===== src/rtl/oled_frame_transmitter_if.sv =====
// Frame interface between the drawing logic and the SSD1331 pixel-stream transmitter.
// The transmitter takes the master side; the drawing logic takes the slave side.
interface oled_frame_transmitter_if;
  logic        enable;
  logic [15:0] pixel_data;
  logic        frame_begin;
  logic        sending_pixels;
  logic        sample_pixel;
  logic [12:0] pixel_index;
  logic        cs;
  logic        sdin;
  logic        sclk;
  logic        d_cn;

  modport master (
    input  enable,
    input  pixel_data,
    output frame_begin,
    output sending_pixels,
    output sample_pixel,
    output pixel_index,
    output cs,
    output sdin,
    output sclk,
    output d_cn
  );

  modport slave (
    output enable,
    output pixel_data,
    input  frame_begin,
    input  sending_pixels,
    input  sample_pixel,
    input  pixel_index,
    input  cs,
    input  sdin,
    input  sclk,
    input  d_cn
  );
endinterface


===== src/rtl/oled_frame_transmitter.sv =====
// Streams a window-setup command prefix and then a full RGB565 frame to the
// 96x64 SSD1331 over 4-wire SPI, fetching each pixel one byte ahead of use.
module oled_frame_transmitter #(
  parameter int WIDTH     = 96,
  parameter int HEIGHT    = 64,
  parameter int FRAME_GAP = 1000
) (
  input  logic                     clk,
  input  logic                     reset,
  oled_frame_transmitter_if.master bus
);
  localparam logic [2:0] S_IDLE  = 3'd0;
  localparam logic [2:0] S_START = 3'd1;
  localparam logic [2:0] S_CMD   = 3'd2;
  localparam logic [2:0] S_PIX   = 3'd3;
  localparam logic [2:0] S_GAP   = 3'd4;

  localparam int              GW       = (FRAME_GAP > 1) ? $clog2(FRAME_GAP) : 1;
  localparam logic [GW-1:0]   GAP_LAST = GW'(FRAME_GAP - 1);
  localparam logic [12:0]     LAST_PIX = 13'(WIDTH * HEIGHT - 1);

  logic [2:0]    r_state;
  logic [3:0]    r_cyc;
  logic [2:0]    r_byte;
  logic [7:0]    r_shift;
  logic [7:0]    r_pix_lo;
  logic          r_hi;
  logic          r_last;
  logic [GW-1:0] r_gap;
  logic          r_cs;
  logic          r_sclk;
  logic          r_sdin;
  logic          r_d_cn;
  logic          r_frame_begin;
  logic          r_sending;
  logic          r_sample;
  logic [12:0]   r_pixel_index;

  logic [7:0]    w_next_byte;
  logic          w_fetch_byte;
  logic          w_frame_end;

  function automatic logic [7:0] cmd_byte(input logic [2:0] idx);
    case (idx)
      3'd0:    return 8'h15;
      3'd1:    return 8'h00;
      3'd2:    return 8'(WIDTH - 1);
      3'd3:    return 8'h75;
      3'd4:    return 8'h00;
      default: return 8'(HEIGHT - 1);
    endcase
  endfunction

  // A "fetch" byte is the one during which the next pixel is indexed and sampled.
  always_comb begin
    w_fetch_byte = ((r_state == S_CMD) && (r_byte == 3'd5)) ||
                   ((r_state == S_PIX) && !r_hi && !r_last);
    w_frame_end  = (r_state == S_PIX) && !r_hi && r_last;
    w_next_byte  = 8'h00;
    case (r_state)
      S_START: w_next_byte = cmd_byte(3'd0);
      S_CMD:   w_next_byte = (r_byte == 3'd5) ? bus.pixel_data[15:8] : cmd_byte(r_byte + 3'd1);
      S_PIX:   w_next_byte = r_hi ? r_pix_lo : bus.pixel_data[15:8];
      default: w_next_byte = 8'h00;
    endcase
  end

  always_ff @(posedge clk or negedge reset) begin
    if (!reset) begin
      r_state       <= S_IDLE;
      r_cyc         <= 4'd0;
      r_byte        <= 3'd0;
      r_shift       <= 8'h00;
      r_pix_lo      <= 8'h00;
      r_hi          <= 1'b0;
      r_last        <= 1'b0;
      r_gap         <= '0;
      r_cs          <= 1'b1;
      r_sclk        <= 1'b1;
      r_sdin        <= 1'b0;
      r_d_cn        <= 1'b0;
      r_frame_begin <= 1'b0;
      r_sending     <= 1'b0;
      r_sample      <= 1'b0;
      r_pixel_index <= 13'd0;
    end else begin
      r_frame_begin <= 1'b0;
      r_sample      <= 1'b0;
      case (r_state)
        S_IDLE: begin
          if (bus.enable) begin
            r_state       <= S_START;
            r_frame_begin <= 1'b1;
            r_pixel_index <= 13'd0;
          end
        end
        S_START: begin
          r_state <= S_CMD;
          r_byte  <= 3'd0;
          r_last  <= 1'b0;
          r_cyc   <= 4'd0;
          r_cs    <= 1'b0;
          r_d_cn  <= 1'b0;
          r_sclk  <= 1'b0;
          r_shift <= w_next_byte;
          r_sdin  <= w_next_byte[7];
        end
        S_CMD, S_PIX: begin
          if (!r_cyc[0]) begin
            r_sclk <= 1'b1;
            r_cyc  <= r_cyc + 4'd1;
            if ((r_cyc == 4'd14) && w_fetch_byte) begin
              r_sample <= 1'b1;
            end
          end else if (r_cyc != 4'd15) begin
            r_sclk  <= 1'b0;
            r_sdin  <= r_shift[6];
            r_shift <= {r_shift[6:0], 1'b0};
            r_cyc   <= r_cyc + 4'd1;
          end else if (w_frame_end) begin
            r_state   <= S_GAP;
            r_cs      <= 1'b1;
            r_sclk    <= 1'b1;
            r_sdin    <= 1'b0;
            r_d_cn    <= 1'b0;
            r_sending <= 1'b0;
            r_last    <= 1'b0;
            r_gap     <= '0;
          end else begin
            r_cyc   <= 4'd0;
            r_sclk  <= 1'b0;
            r_shift <= w_next_byte;
            r_sdin  <= w_next_byte[7];
            if (w_fetch_byte) begin
              r_pix_lo <= bus.pixel_data[7:0];
            end
            if (r_state == S_CMD) begin
              if (r_byte == 3'd5) begin
                r_state   <= S_PIX;
                r_d_cn    <= 1'b1;
                r_sending <= 1'b1;
                r_hi      <= 1'b1;
              end else begin
                r_byte <= r_byte + 3'd1;
              end
            end else begin
              r_hi <= !r_hi;
              // Entering a low byte: index the next pixel, or flag the final one.
              if (r_hi) begin
                if (r_pixel_index == LAST_PIX) begin
                  r_last <= 1'b1;
                end else begin
                  r_pixel_index <= r_pixel_index + 13'd1;
                end
              end
            end
          end
        end
        S_GAP: begin
          if (r_gap == GAP_LAST) begin
            if (bus.enable) begin
              r_state       <= S_START;
              r_frame_begin <= 1'b1;
              r_pixel_index <= 13'd0;
            end else begin
              r_state <= S_IDLE;
            end
          end else begin
            r_gap <= r_gap + GW'(1);
          end
        end
        default: r_state <= S_IDLE;
      endcase
    end
  end

  assign bus.cs             = r_cs;
  assign bus.sclk           = r_sclk;
  assign bus.sdin           = r_sdin;
  assign bus.d_cn           = r_d_cn;
  assign bus.frame_begin    = r_frame_begin;
  assign bus.sending_pixels = r_sending;
  assign bus.sample_pixel   = r_sample;
  assign bus.pixel_index    = r_pixel_index;
endmodule


===== src/flat_wrapper.sv =====
// flat-port wrapper written by rule: the top's interface ports become plain ports
module oled_frame_transmitter_flat 
#(
  parameter int WIDTH     = 96,
  parameter int HEIGHT    = 64,
  parameter int FRAME_GAP = 1000
)
  (clk, reset, bus_enable, bus_pixel_data, bus_frame_begin, bus_sending_pixels, bus_sample_pixel, bus_pixel_index, bus_cs, bus_sdin, bus_sclk, bus_d_cn);
  oled_frame_transmitter_if bus_i ();
  input  logic clk;
  input  logic reset;
  input wire logic [$bits(bus_i.enable)-1:0] bus_enable;
  input wire logic [$bits(bus_i.pixel_data)-1:0] bus_pixel_data;
  output wire logic [$bits(bus_i.frame_begin)-1:0] bus_frame_begin;
  output wire logic [$bits(bus_i.sending_pixels)-1:0] bus_sending_pixels;
  output wire logic [$bits(bus_i.sample_pixel)-1:0] bus_sample_pixel;
  output wire logic [$bits(bus_i.pixel_index)-1:0] bus_pixel_index;
  output wire logic [$bits(bus_i.cs)-1:0] bus_cs;
  output wire logic [$bits(bus_i.sdin)-1:0] bus_sdin;
  output wire logic [$bits(bus_i.sclk)-1:0] bus_sclk;
  output wire logic [$bits(bus_i.d_cn)-1:0] bus_d_cn;
  assign bus_i.enable = bus_enable;
  assign bus_i.pixel_data = bus_pixel_data;
  assign bus_frame_begin = bus_i.frame_begin;
  assign bus_sending_pixels = bus_i.sending_pixels;
  assign bus_sample_pixel = bus_i.sample_pixel;
  assign bus_pixel_index = bus_i.pixel_index;
  assign bus_cs = bus_i.cs;
  assign bus_sdin = bus_i.sdin;
  assign bus_sclk = bus_i.sclk;
  assign bus_d_cn = bus_i.d_cn;
  oled_frame_transmitter #(.WIDTH(WIDTH), .HEIGHT(HEIGHT), .FRAME_GAP(FRAME_GAP)) u_core (.clk(clk), .reset(reset), .bus(bus_i));
endmodule

===== config.mk =====
export PLATFORM = asap7
export DESIGN_NAME = oled_frame_transmitter_flat
export DESIGN_NICKNAME = d
export VERILOG_FILES = /design/src/rtl/oled_frame_transmitter_if.sv /design/src/rtl/oled_frame_transmitter.sv /design/src/flat_wrapper.sv
export SDC_FILE = /design/constraint.sdc
export NUM_CORES = 1
export LEC_CHECK = 0
export ABC_AREA = 1
export CAP_MARGIN = 15
export CORE_MARGIN = 2.5
export CORE_UTILIZATION = 31
export CORNER = BC
export CTS_CLUSTER_DIAMETER = 15
export DETAILED_ROUTE_END_ITERATION = 6
export DONT_BUFFER_PORTS = 1
export MAX_ROUTING_LAYER = M5
export PLACE_DENSITY = 0.49
export SLEW_MARGIN = 20
export SYNTH_ARGS = -nofsm -noshare
export SYNTH_HDL_FRONTEND = slang
export SYNTH_SLANG_ARGS = --single-unit

===== constraint.sdc =====
# times in ps, capacitances in fF
create_clock -name clk -period 460 [get_ports clk]
set_clock_uncertainty 5 [all_clocks]
set_input_delay 92 -clock clk [delete_from_list [all_inputs] [get_ports clk]]
set_output_delay 92 -clock clk [all_outputs]
set_load 1 [all_outputs]

==> results by group, run 1 <==
Route
  – Drt total wl: 1160 µm
  – DR top layer: M5
  – Post-DRT Antenna Nets: 0
  – Drt pass-1 iters: 3
  – # DRC: 0
  – M3 WL: 521 µm
  – WL M2: 481 µm
  – Vias per cell: 6.33
  – Routed length per instance: 2.00 µm
  – Routed vias: 3675
  – M4 Routed Length: 134 µm
  – First DRT Iteration DRCs: 69

Timing
  – Final worst path period share: 0.635
  – Slew HR: 0.527
  – Tightest Pin Transition: 151 ps
  – F_max: 3420 MHz
  – Post-Route Setup TNS: 0 ps
  – Final setup violation count: 0
  – Min setup slack post-route: 168 ps
  – Slew Viols, Final: 0
  – Tmin final: 292 ps
  – Final hold violation count: 0
  – Unrepaired setup endpoints after global routing: no
  – Hold Slack: 23.5 ps

Logic synthesis
  – Post-synth cell types: 30
  – Post-synth top flop: DFFASRHQNx1
  – Post-Syn Instances: 425
  – Async SR Flop Fraction: 1.00
  – Mean Syn Cell Area: 0.133 µm²
  – Cell Area, Synth: 56.5 µm²
  – Sequential share of the synthesized area: 0.383
  – Synth Warn #: 1
  – Synth Register Bits: 57

Power
  – Pwr dens: 11900 nW/µm²
  – Leak: 0.0300 µW
  – VDD IR max: 0.00231 V

Cells and area
  – Post-Layout Cell Count: 581
  – Fin nets: 497
  – Diode count: 0
  – Layout cell share with drive strength beyond 1: 0.178
  – Number of fill cells: 897
  – Sequential Area: 21.6 µm²
  – Footprint of the multi-input gates: 30.5 µm²
  – Area Overhead vs Synth: 10.3%

Critical path
  – Cells on worst reg2reg path: 8
  – CP peak stage delay: 75 ps
  – Slowest CP cell: DFFASRHQNx1
  – Worst path arrival time: 319 ps
  – CP startpoint: u_core.r_state[1]
  – CP endpoint: u_core.bus.pixel_index[2]
  – Critical path endpoint category: flop
  – Worst path cell trace: INVx2 -> NAND2x2 -> NOR2x2 -> INVx1 -> OAI21x1 -> NAND3x1 -> OAI21x1 -> OAI21x1
  – Worst R2R End: u_core.bus.pixel_index[2]
  – Crit path launch type: flop
  – R2r startpoint: u_core.r_state[1]
  – Crit Path Category: flop to flop
  – R2R Setup Slk: 168 ps
  – Cell mode on critical path: OAI21x1
  – Crit-path max FO: 14
  – Required time worst endpoint: 487 ps

Clock tree
  – CTS tree: done
  – H-tree Lvls: 3
  – Clk slew on worst S/H paths: 17 ps
  – Clock Sink Count: 57
  – Inserted Clock Buffers: 9
  – Worst skew pair latency: 47 ps
  – Post-CTS sizing: 0
  – CTS root buf: BUFx4
  – CTS Hold Bufs: 0
  – Clock Path Buffers: 2
  – Post CTS Setup Buffer Count: 0

Placement
  – PortBufs: 0
  – Detailed Place HPWL: 885 µm
  – Gpl congestion: 0.616
  – Placed Cells: 565
  – Place WS: 173 ps

Hold path
  – Hold Path Class: input port to async pin

Status
  – Status: complete, no violations

GRT
  – Number of global-route vias before repair: 3416
  – Largest net degree at the start of global routing: 58
  – Gr ovfl total: 0
  – Total global-route track usage: 0.0559
  – Global-route wire length before repair: 1860 µm

Floorplan
  – Initial Util: 0.317
  – FP Rows: 49
  – Die X: 18.5 µm
  – Num ports: 39
  – Total die area: 342 µm²
  – Placeable Area: 178 µm²
  – Height of the chip: 18.5 µm

Run
  – Number of max-cap violations: 0
==> placed cells by master, fill, tap and decap left out, drive strengths merged <==
cell,count
AND3,10
OR2,1
OAI22,9
XOR2,5
INV,67
XNOR2,2
NOR3,1
AND4,2
AND2,15
OAI21,49
OA21,23
NAND2,55
AOI21,28
AO21,24
BUF,13
NAND3,5
AO22,1
OR4,6
AO32,1
DFFASRHQN,57
NOR2,52
TIEHI,57
==> power breakdown <==
group | switching, µW | internal (µW)
logic | 164 | 137
clock network | 75.0 | 91.7
registers | 60.1 | 213
==> metal layers <==
layer	vias to the layer above	GRT usage
M1	1427	-
M2	2079	0.0945
M3	144	0.0764
M4	25	0.0296
M5	0	0.0108
M6	0	-
M7	-	-
==> cell usage after synthesis (2+ instances only) <==
| library cell | count | area share |
|---|---|---|
| OAI22x1 | 9 | 0.023 |
| XOR2x2 | 5 | 0.014 |
| AND3x1 | 9 | 0.014 |
| AO21x1 | 24 | 0.037 |
| DFFASRHQNx1 | 57 | 0.38 |
| XNOR2x2 | 2 | 0.0057 |
| NAND3x1 | 5 | 0.014 |
| NAND2x2 | 9 | 0.023 |
| NOR2x2 | 6 | 0.015 |
| NOR2x1 | 46 | 0.071 |
| BUFx2 | 5 | 0.0065 |
| NAND2x1 | 46 | 0.071 |
| BUFx3 | 5 | 0.0077 |
| INVx2 | 7 | 0.0072 |
| AND4x1 | 2 | 0.0036 |
| AOI21x1 | 28 | 0.058 |
| OAI21x1 | 49 | 0.10 |
| AND2x2 | 15 | 0.023 |
| INVx1 | 56 | 0.043 |
| BUFx6f | 3 | 0.0077 |
| OA21x2 | 23 | 0.042 |
| OR4x1 | 6 | 0.011 |
==> sequential cells by signal, indices dropped and copies added, names as in the netlist, 3 cells and up <==
register                count
u_core.r_byte               3
u_core.r_gap               10
u_core.r_cyc                4
u_core.r_shift              7
u_core.r_state              3
u_core.r_pix_lo             8
u_core.bus.pixel_index     13
==> logic make-up (layout without fill, tap and decap cells) <==
logic type / Yosys count / count (layout) / synth area share
DFF: 57 / 57 / 0.383
AOI/OAI and AO/OA: 135 / 135 / 0.265
and+or+nand+nor: 147 / 147 / 0.255
other: 1 / 57 / 0.000775
xor gates and xnor gates: 7 / 7 / 0.0199
buffers and inverters: 78 / 80 / 0.0762
==> stage by stage <==
stage               area [µm²]  total power [µW]  utilization
floorplan                 58.9               557            -
finish                    62.3               741        0.350
global placement          60.4               581        0.340
detailed placement        60.4               580        0.340
CTS                       62.3               747        0.350
global route              62.3               771        0.350
==> worst min path at each step <==
stage,to,slack (ps),depth (start not counted)
finish,u_core.bus.pixel_index[3],23,0
global route,u_core.bus.pixel_index[3],20,0
CTS,u_core.bus.pixel_index[2],22,0
detailed placement,u_core.r_shift[0],34,1
global placement,u_core.r_shift[0],34,1
floorplan,u_core.r_shift[0],33,1
==> worst max-delay path: cells and delay by family (launching register included) <==
kind | cells | cell delay, ps
AND/OR/NAND/NOR | 3 | 111
flip-flops | 1 | 75
AO/OA/AOI/OAI | 3 | 39
buffers and inverters | 2 | 37
==> area by class of cell <==
class / count / share of cell area
clock inverter: 3 / 0.00398
clock buffer: 13 / 0.0262
multi-input combinational: 289 / 0.490
tap: 98 / 0.0459
tie: 57 / 0.0400
inverter: 64 / 0.0473
sequential: 57 / 0.347
(Power assumes the default switching activity.)
==> run 2, diff against run 1 <==
==> constraint.sdc (replaced) <==
# times in ps, capacitances in fF
create_clock -name clk -period 284 [get_ports clk]
set_clock_uncertainty 5 [all_clocks]
set_input_delay 56.8 -clock clk [delete_from_list [all_inputs] [get_ports clk]]
set_output_delay 56.8 -clock clk [all_outputs]
set_load 1 [all_outputs]
==> run 2 against run 1 <==
Against the previous run:
- die area is the same
- maximum frequency increased by 20%
- register-to-register slack worse by 130 ps
- flip-flop and latch count is the same
- cell area grew 0.33%
- final cell count up 0.86%
- power grew 57%
- clock power is 35% higher
- core utilization rose by 0.11 points
- sequential power increased by 56%
- critical path type unchanged
- largest cell class unchanged
==> results by group, run 2 (synthesis results as in run 1) <==
Status
  – Status: complete, no violations

Clock tree
  – Post CTS Setup Buffer Count: 0 (unchanged)
  – CTS root buf: BUFx4
  – Worst skew pair latency: 47 ps (about the same)
  – Inserted Clock Buffers: 9 (unchanged)
  – Clock Sink Count: 57 (unchanged)
  – Clock Path Buffers: 2 (unchanged)
  – CTS tree: done
  – Post-CTS sizing: 0 (unchanged)
  – CTS Hold Bufs: 1 (+1)
  – Clk slew on worst S/H paths: 16 ps (about the same)
  – H-tree Lvls: 3 (unchanged)

Placement
  – Detailed Place HPWL: 893 µm (+0.86%)
  – PortBufs: 0 (unchanged)
  – Gpl congestion: 0.584 (-5.2%)
  – Placed Cells: 571 (+1.1%)
  – Placed cell areas: 60.9 µm² (+0.87%)

Critical path
  – Required time worst endpoint: 310 ps (-176 ps)
  – Crit path launch type: flop
  – Crit-path max FO: 13 (-1)
  – Crit Path Category: flop to flop
  – Critical path endpoint category: flop
  – Worst path arrival time: 270 ps (-49 ps)

Timing
  – Unrepaired setup endpoints after global routing: no
  – Final worst path period share: 0.857 (+0.221)
  – Final hold violation count: 0 (unchanged)
  – Post-Route Setup TNS: 0 ps (unchanged)
  – Slew HR: 0.372 (-0.155)
  – Hold Slack: 6.28 ps (-17.2 ps)
  – Slew Viols, Final: 0 (unchanged)
  – Final setup violation count: 0 (unchanged)
  – Tightest Pin Transition: 201 ps (+49.6 ps)
  – F_max: 4110 MHz (+20%)
  – Tmin final: 243 ps (-49.0 ps)

Cells and area
  – Diode count: 0 (unchanged)
  – Final instance area: 62.5 µm² (+0.33%)
  – Post-Layout Cell Count: 586 (+0.86%)
  – Most frequent cells in the layout: DFFASRHQNx1 (57), TIEHIx1 (57), INVx1 (56)
  – Layout cell share with drive strength beyond 1: 0.186 (+0.00842)
  – Fin nets: 504 (+1.4%)
  – Max reg flops: 13 (unchanged)
  – Area Overhead vs Synth: 10.7%
  – Core Util, Final: 0.351 (+0.00115)

Floorplan
  – Num ports: 39 (unchanged)
  – Initial Util: 0.317 (unchanged)
  – Height of the chip: 18.5 µm (unchanged)
  – Placeable Area: 178 µm² (unchanged)
  – Die X: 18.5 µm (unchanged)
  – FP Rows: 49 (unchanged)
  – Total die area: 342 µm² (unchanged)

Route
  – Post-DRT Antenna Nets: 0 (unchanged)
  – Vias per cell: 6.22 (-1.6%)
  – Drt pass-1 iters: 4 (+1)
  – Routed length per instance: 1.98 µm (-1.3%)
  – Routed vias: 3647 (-0.76%)
  – First DRT Iteration DRCs: 57 (-17%)
  – M3 WL: 549 µm (+5.4%)
  – M4 Routed Length: 110 µm (-18%)
  – Drt total wl: 1160 µm (-0.43%)
  – # DRC: 0 (unchanged)
  – WL M2: 478 µm (-0.62%)

Power
  – Pwr dens: 18600 nW/µm² (+56%)
  – VDD IR max: 0.00311 V (+35%)
  – Leak: 0.0303 µW (+0.79%)

GRT
  – Total global-route track usage: 0.0548 (-0.00111)
  – Largest net degree at the start of global routing: 58 (unchanged)
  – Global-route wire length before repair: 1810 µm (-2.4%)
  – Number of global-route vias before repair: 3411 (-0.15%)
  – Gr ovfl total: 0 (unchanged)

Run
  – Number of max-cap violations: 0 (unchanged)

Hold path
  – Hold Path Class: input port to flop
-- run 2: changes by cell type in the layout (fill, tap and decap cells not counted), sizes merged --
cell,delta
INV,-3
BUF,+8
-- run 2: layout make-up --
cell class / instances / area [µm²]
clock buffer: 14 / 1.49
tie: 57 / 2.49
multi-input combinational: 289 / 30.5
fill: 917 / 115
timing repair buffer: 7 / 0.598
inverter: 64 / 2.95
sequential: 57 / 21.6
tap: 98 / 2.86
-- run 2: critical path, cell delays in order, from the launching register on --
cell         delay (ps)
DFFASRHQNx1          60
NAND2x2              29
NOR2x2               16
NAND2x2              19
NOR2x2               16
NAND2x2              22
NAND2x2              24
AND2x2               24
AOI21x1               8
-- run 2: report_power, final --
part           internal (µW)  switching [µW]  leakage [µW]
logic                    224             287        0.0229
registers                346            80.9       0.00621
clock network            120             106       0.00112
-- run 2: per-layer routing --
| metal | part of all wire | GRT usage | vias up |
|---|---|---|---|
| M3 | 0.47 | 0.0800 | 124 |
| M1 | - | - | 1439 |
| M4 | 0.095 | 0.0263 | 27 |
| M2 | 0.41 | 0.0896 | 2057 |
| M5 | 0.017 | 0.00983 | 0 |
| M6 | 0 | - | 0 |
| M7 | 0 | - | - |
-- run 2: stage by stage --
| step | total power (µW) | setup slack, ps |
|---|---|---|
| 2_1_floorplan | 903 | 59.6 |
| 3_3_place_gp | 941 | 46.4 |
| 3_5_place_dp | 941 | 43.9 |
| 4_1_cts | 1180 | 40.9 |
| 5_1_grt | 1210 | 29.8 |
| 6_report | 1160 | 40.7 |
-- run 2: final timing paths --
kind | startpoint | end | slack (ps) | depth (start not counted)
setup / recovery | u_core.r_state[2] | u_core.r_shift[5] | 41 | 8
hold / removal | bus_pixel_data[6] | u_core.r_pix_lo[6] | 6 | 1
setup reg to reg | u_core.r_state[2] | u_core.r_shift[5] | 41 | 8
hold reg to reg | u_core.r_shift[0] | u_core.r_shift[0] | 35 | 1
max in group asynchronous | reset | u_core.bus.sclk | 147 | 1
min in group asynchronous | reset | u_core.bus.pixel_index[3] | 43 | 1
==> run 3, diff against run 2 <==
--- a/config.mk
+++ b/config.mk
@@ -6,15 +6,15 @@
 export NUM_CORES = 1
 export LEC_CHECK = 0
 export ABC_AREA = 1
+export BUFFER_PORTS_ARGS = -buffer_cell BUFx4_ASAP7_75t_R
 export CAP_MARGIN = 15
 export CORE_MARGIN = 2.5
 export CORE_UTILIZATION = 31
 export CORNER = BC
 export CTS_CLUSTER_DIAMETER = 15
 export DETAILED_ROUTE_END_ITERATION = 6
-export DONT_BUFFER_PORTS = 1
 export MAX_ROUTING_LAYER = M5
-export PLACE_DENSITY = 0.49
+export PLACE_DENSITY = 0.51
 export SLEW_MARGIN = 20
 export SYNTH_ARGS = -nofsm -noshare
 export SYNTH_HDL_FRONTEND = slang
==> run 3 against run 2 <==
Against the previous run:
- core utilization grew 2.4 points
- clock power grew 16%
- clock-buffer cell count grew 1
- die area is the same
- via count grew 5.2%
- global-route usage grew 0.24 points
==> results by group, run 3 (synthesis results as in run 1) <==
Status
  – Status: complete, no violations

Critical path
  – Crit Path Category: flop to flop
  – Cell mode on critical path: NAND2x2
  – Crit-path max FO: 10 (-3)
  – CP peak stage delay: 60 ps (about the same)
  – Slowest CP cell: DFFASRHQNx1
  – Worst path cell trace: NAND2x2 -> NOR2x2 -> NAND2x2 -> NOR2x2 -> NAND2x2 -> NAND2x2 -> INVx4 -> NOR2x2 -> OAI21x1
  – R2R Setup Slk: 40 ps (about the same)
  – Worst path arrival time: 271 ps (about the same)
  – Required time worst endpoint: 311 ps (about the same)
  – Crit path launch type: flop
  – Worst path buffer plus inverter count: 1 (+1)
  – Crit path max-delay family: simple AND/OR/NAND/NOR gates
  – Critical path endpoint category: flop

GRT
  – Largest net degree at the start of global routing: 41 (-29%)
  – Total global-route track usage: 0.0572 (+0.00240)
  – Number of global-route vias before repair: 3649 (+7.0%)
  – Gr ovfl total: 0 (unchanged)
  – Global-route wire length before repair: 1910 µm (+5.3%)

Route
  – DR top layer: M5
  – M3 WL: 569 µm (+3.6%)
  – Routed length per instance: 1.90 µm (-4.0%)
  – Drt total wl: 1190 µm (+2.8%)
  – WL M2: 505 µm (+5.6%)
  – M4 Routed Length: 89 µm (-19%)
  – First DRT Iteration DRCs: 37 (-35%)
  – Drt pass-1 iters: 2 (-2)
  – # DRC: 0 (unchanged)
  – Routed vias: 3836 (+5.2%)
  – Post-DRT Antenna Nets: 0 (unchanged)
  – Vias per cell: 6.12 (-1.7%)

Timing
  – Final worst path period share: 0.859 (+0.00259)
  – Post-Route Setup TNS: 0 ps (unchanged)
  – Final hold violation count: 0 (unchanged)
  – Slew Viols, Final: 0 (unchanged)
  – Final setup violation count: 0 (unchanged)
  – Slew HR: 0.710 (+0.339)
  – Tightest Pin Transition: 92.7 ps (-108 ps)
  – F_max: 4100 MHz (-0.30%)
  – Tmin final: 244 ps (+0.737 ps)
  – Unrepaired setup endpoints after global routing: no

Floorplan
  – Placeable Area: 178 µm² (unchanged)
  – Num ports: 39 (unchanged)
  – FP Rows: 49 (unchanged)
  – Total die area: 342 µm² (unchanged)
  – Height of the chip: 18.5 µm (unchanged)
  – Die X: 18.5 µm (unchanged)
  – Initial Util: 0.317 (unchanged)

Clock tree
  – Clock Sink Count: 57 (unchanged)
  – Clk slew on worst S/H paths: 15 ps (about the same)
  – Worst skew pair latency: 46 ps (about the same)
  – Clock Path Buffers: 2 (unchanged)
  – CTS root buf: BUFx4
  – Post-CTS sizing: 0 (unchanged)
  – Post CTS Setup Buffer Count: 0 (unchanged)
  – H-tree Lvls: 3 (unchanged)
  – CTS Hold Bufs: 0 (-1)
  – Inserted Clock Buffers: 9 (unchanged)
  – CTS tree: done

Power
  – Leak: 0.0341 µW (+13%)
  – VDD IR max: 0.00361 V (+16%)
  – Pwr dens: 18500 nW/µm² (-0.44%)

Cells and area
  – Max reg flops: 13 (unchanged)
  – Layout cell share with drive strength beyond 1: 0.250 (+0.0631)
  – Final instance area: 66.8 µm² (+7.0%)
  – Diode count: 0 (unchanged)
  – Area Overhead vs Synth: 18.4%
  – Most frequent cells in the layout: DFFASRHQNx1 (57), TIEHIx1 (57), INVx1 (56)
  – Fin nets: 543 (+7.7%)

Placement
  – PortBufs: 38 (+38)
  – Detailed Place HPWL: 930 µm (+4.2%)
  – Gpl congestion: 0.581 (-0.60%)
  – Placed cell areas: 65.0 µm² (+6.7%)

Run
  – Number of max-cap violations: 0 (unchanged)

Hold path
  – Hold Path Class: input port to async pin
run 3: cell types whose count changed in the layout (fill, tap and decap cells not counted), sizes merged:
cell,before,now
BUF,21,61
INV,64,65
run 3: final cells by class:
class	instances	area (µm²)
tap	98	2.86
fill	926	111
multi-input combinational	289	30.5
clock buffer	15	1.76
inverter	64	2.95
tie	57	2.49
sequential	57	21.6
clock inverter	1	0.0875
timing repair buffer	46	4.58
run 3: power breakdown:
group / total, µW / switching [µW] / internal, µW
Clock: 263 / 114 / 149
Combinational: 549 / 296 / 254
Sequential: 426 / 81.1 / 345
Total: 1240 / 490 / 748
run 3: worst register-to-register path: stages, from the launching register on:
cell and delay [ps]:
DFFASRHQNx1 60, NAND2x2 29, NOR2x2 17, NAND2x2 19, NOR2x2 16, NAND2x2 22
NAND2x2 28, INVx4 16, NOR2x2 9, OAI21x1 9
run 3: metrics by stage:
step,total power (µW),cells,hold WS (ps),utilization,worst slack [ps]
6_report,1240,627,13.4,0.376,40.0
4_1_cts,1250,627,16.9,0.376,40.4
2_1_floorplan,903,481,26.0,-,59.6
3_5_place_dp,985,611,34.8,0.365,44.3
5_1_grt,1290,627,12.6,0.376,30.6
3_3_place_gp,982,611,34.6,0.365,47.1
run 3: final timing paths:
| check | to | cells after the start | startpoint |
|---|---|---|---|
| max in group asynchronous | u_core.r_gap[2] | 2 | reset |
| max reg2reg | u_core.r_gap[9] | 9 | u_core.r_state[2] |
| min reg2reg | u_core.r_shift[0] | 1 | u_core.r_shift[0] |
| min in group clk | u_core.r_pix_lo[2] | 2 | bus_pixel_data[2] |
| max | u_core.r_gap[9] | 9 | u_core.r_state[2] |
| min | u_core.bus.pixel_index[3] | 1 | reset |
run 3: routing by layer:
metal / vias up / global-route usage
M1: 1519 / -
M2: 2159 / 0.0985
M3: 130 / 0.0843
M4: 28 / 0.0198
M5: 0 / 0.0114
M6: 0 / -
M7: - / -
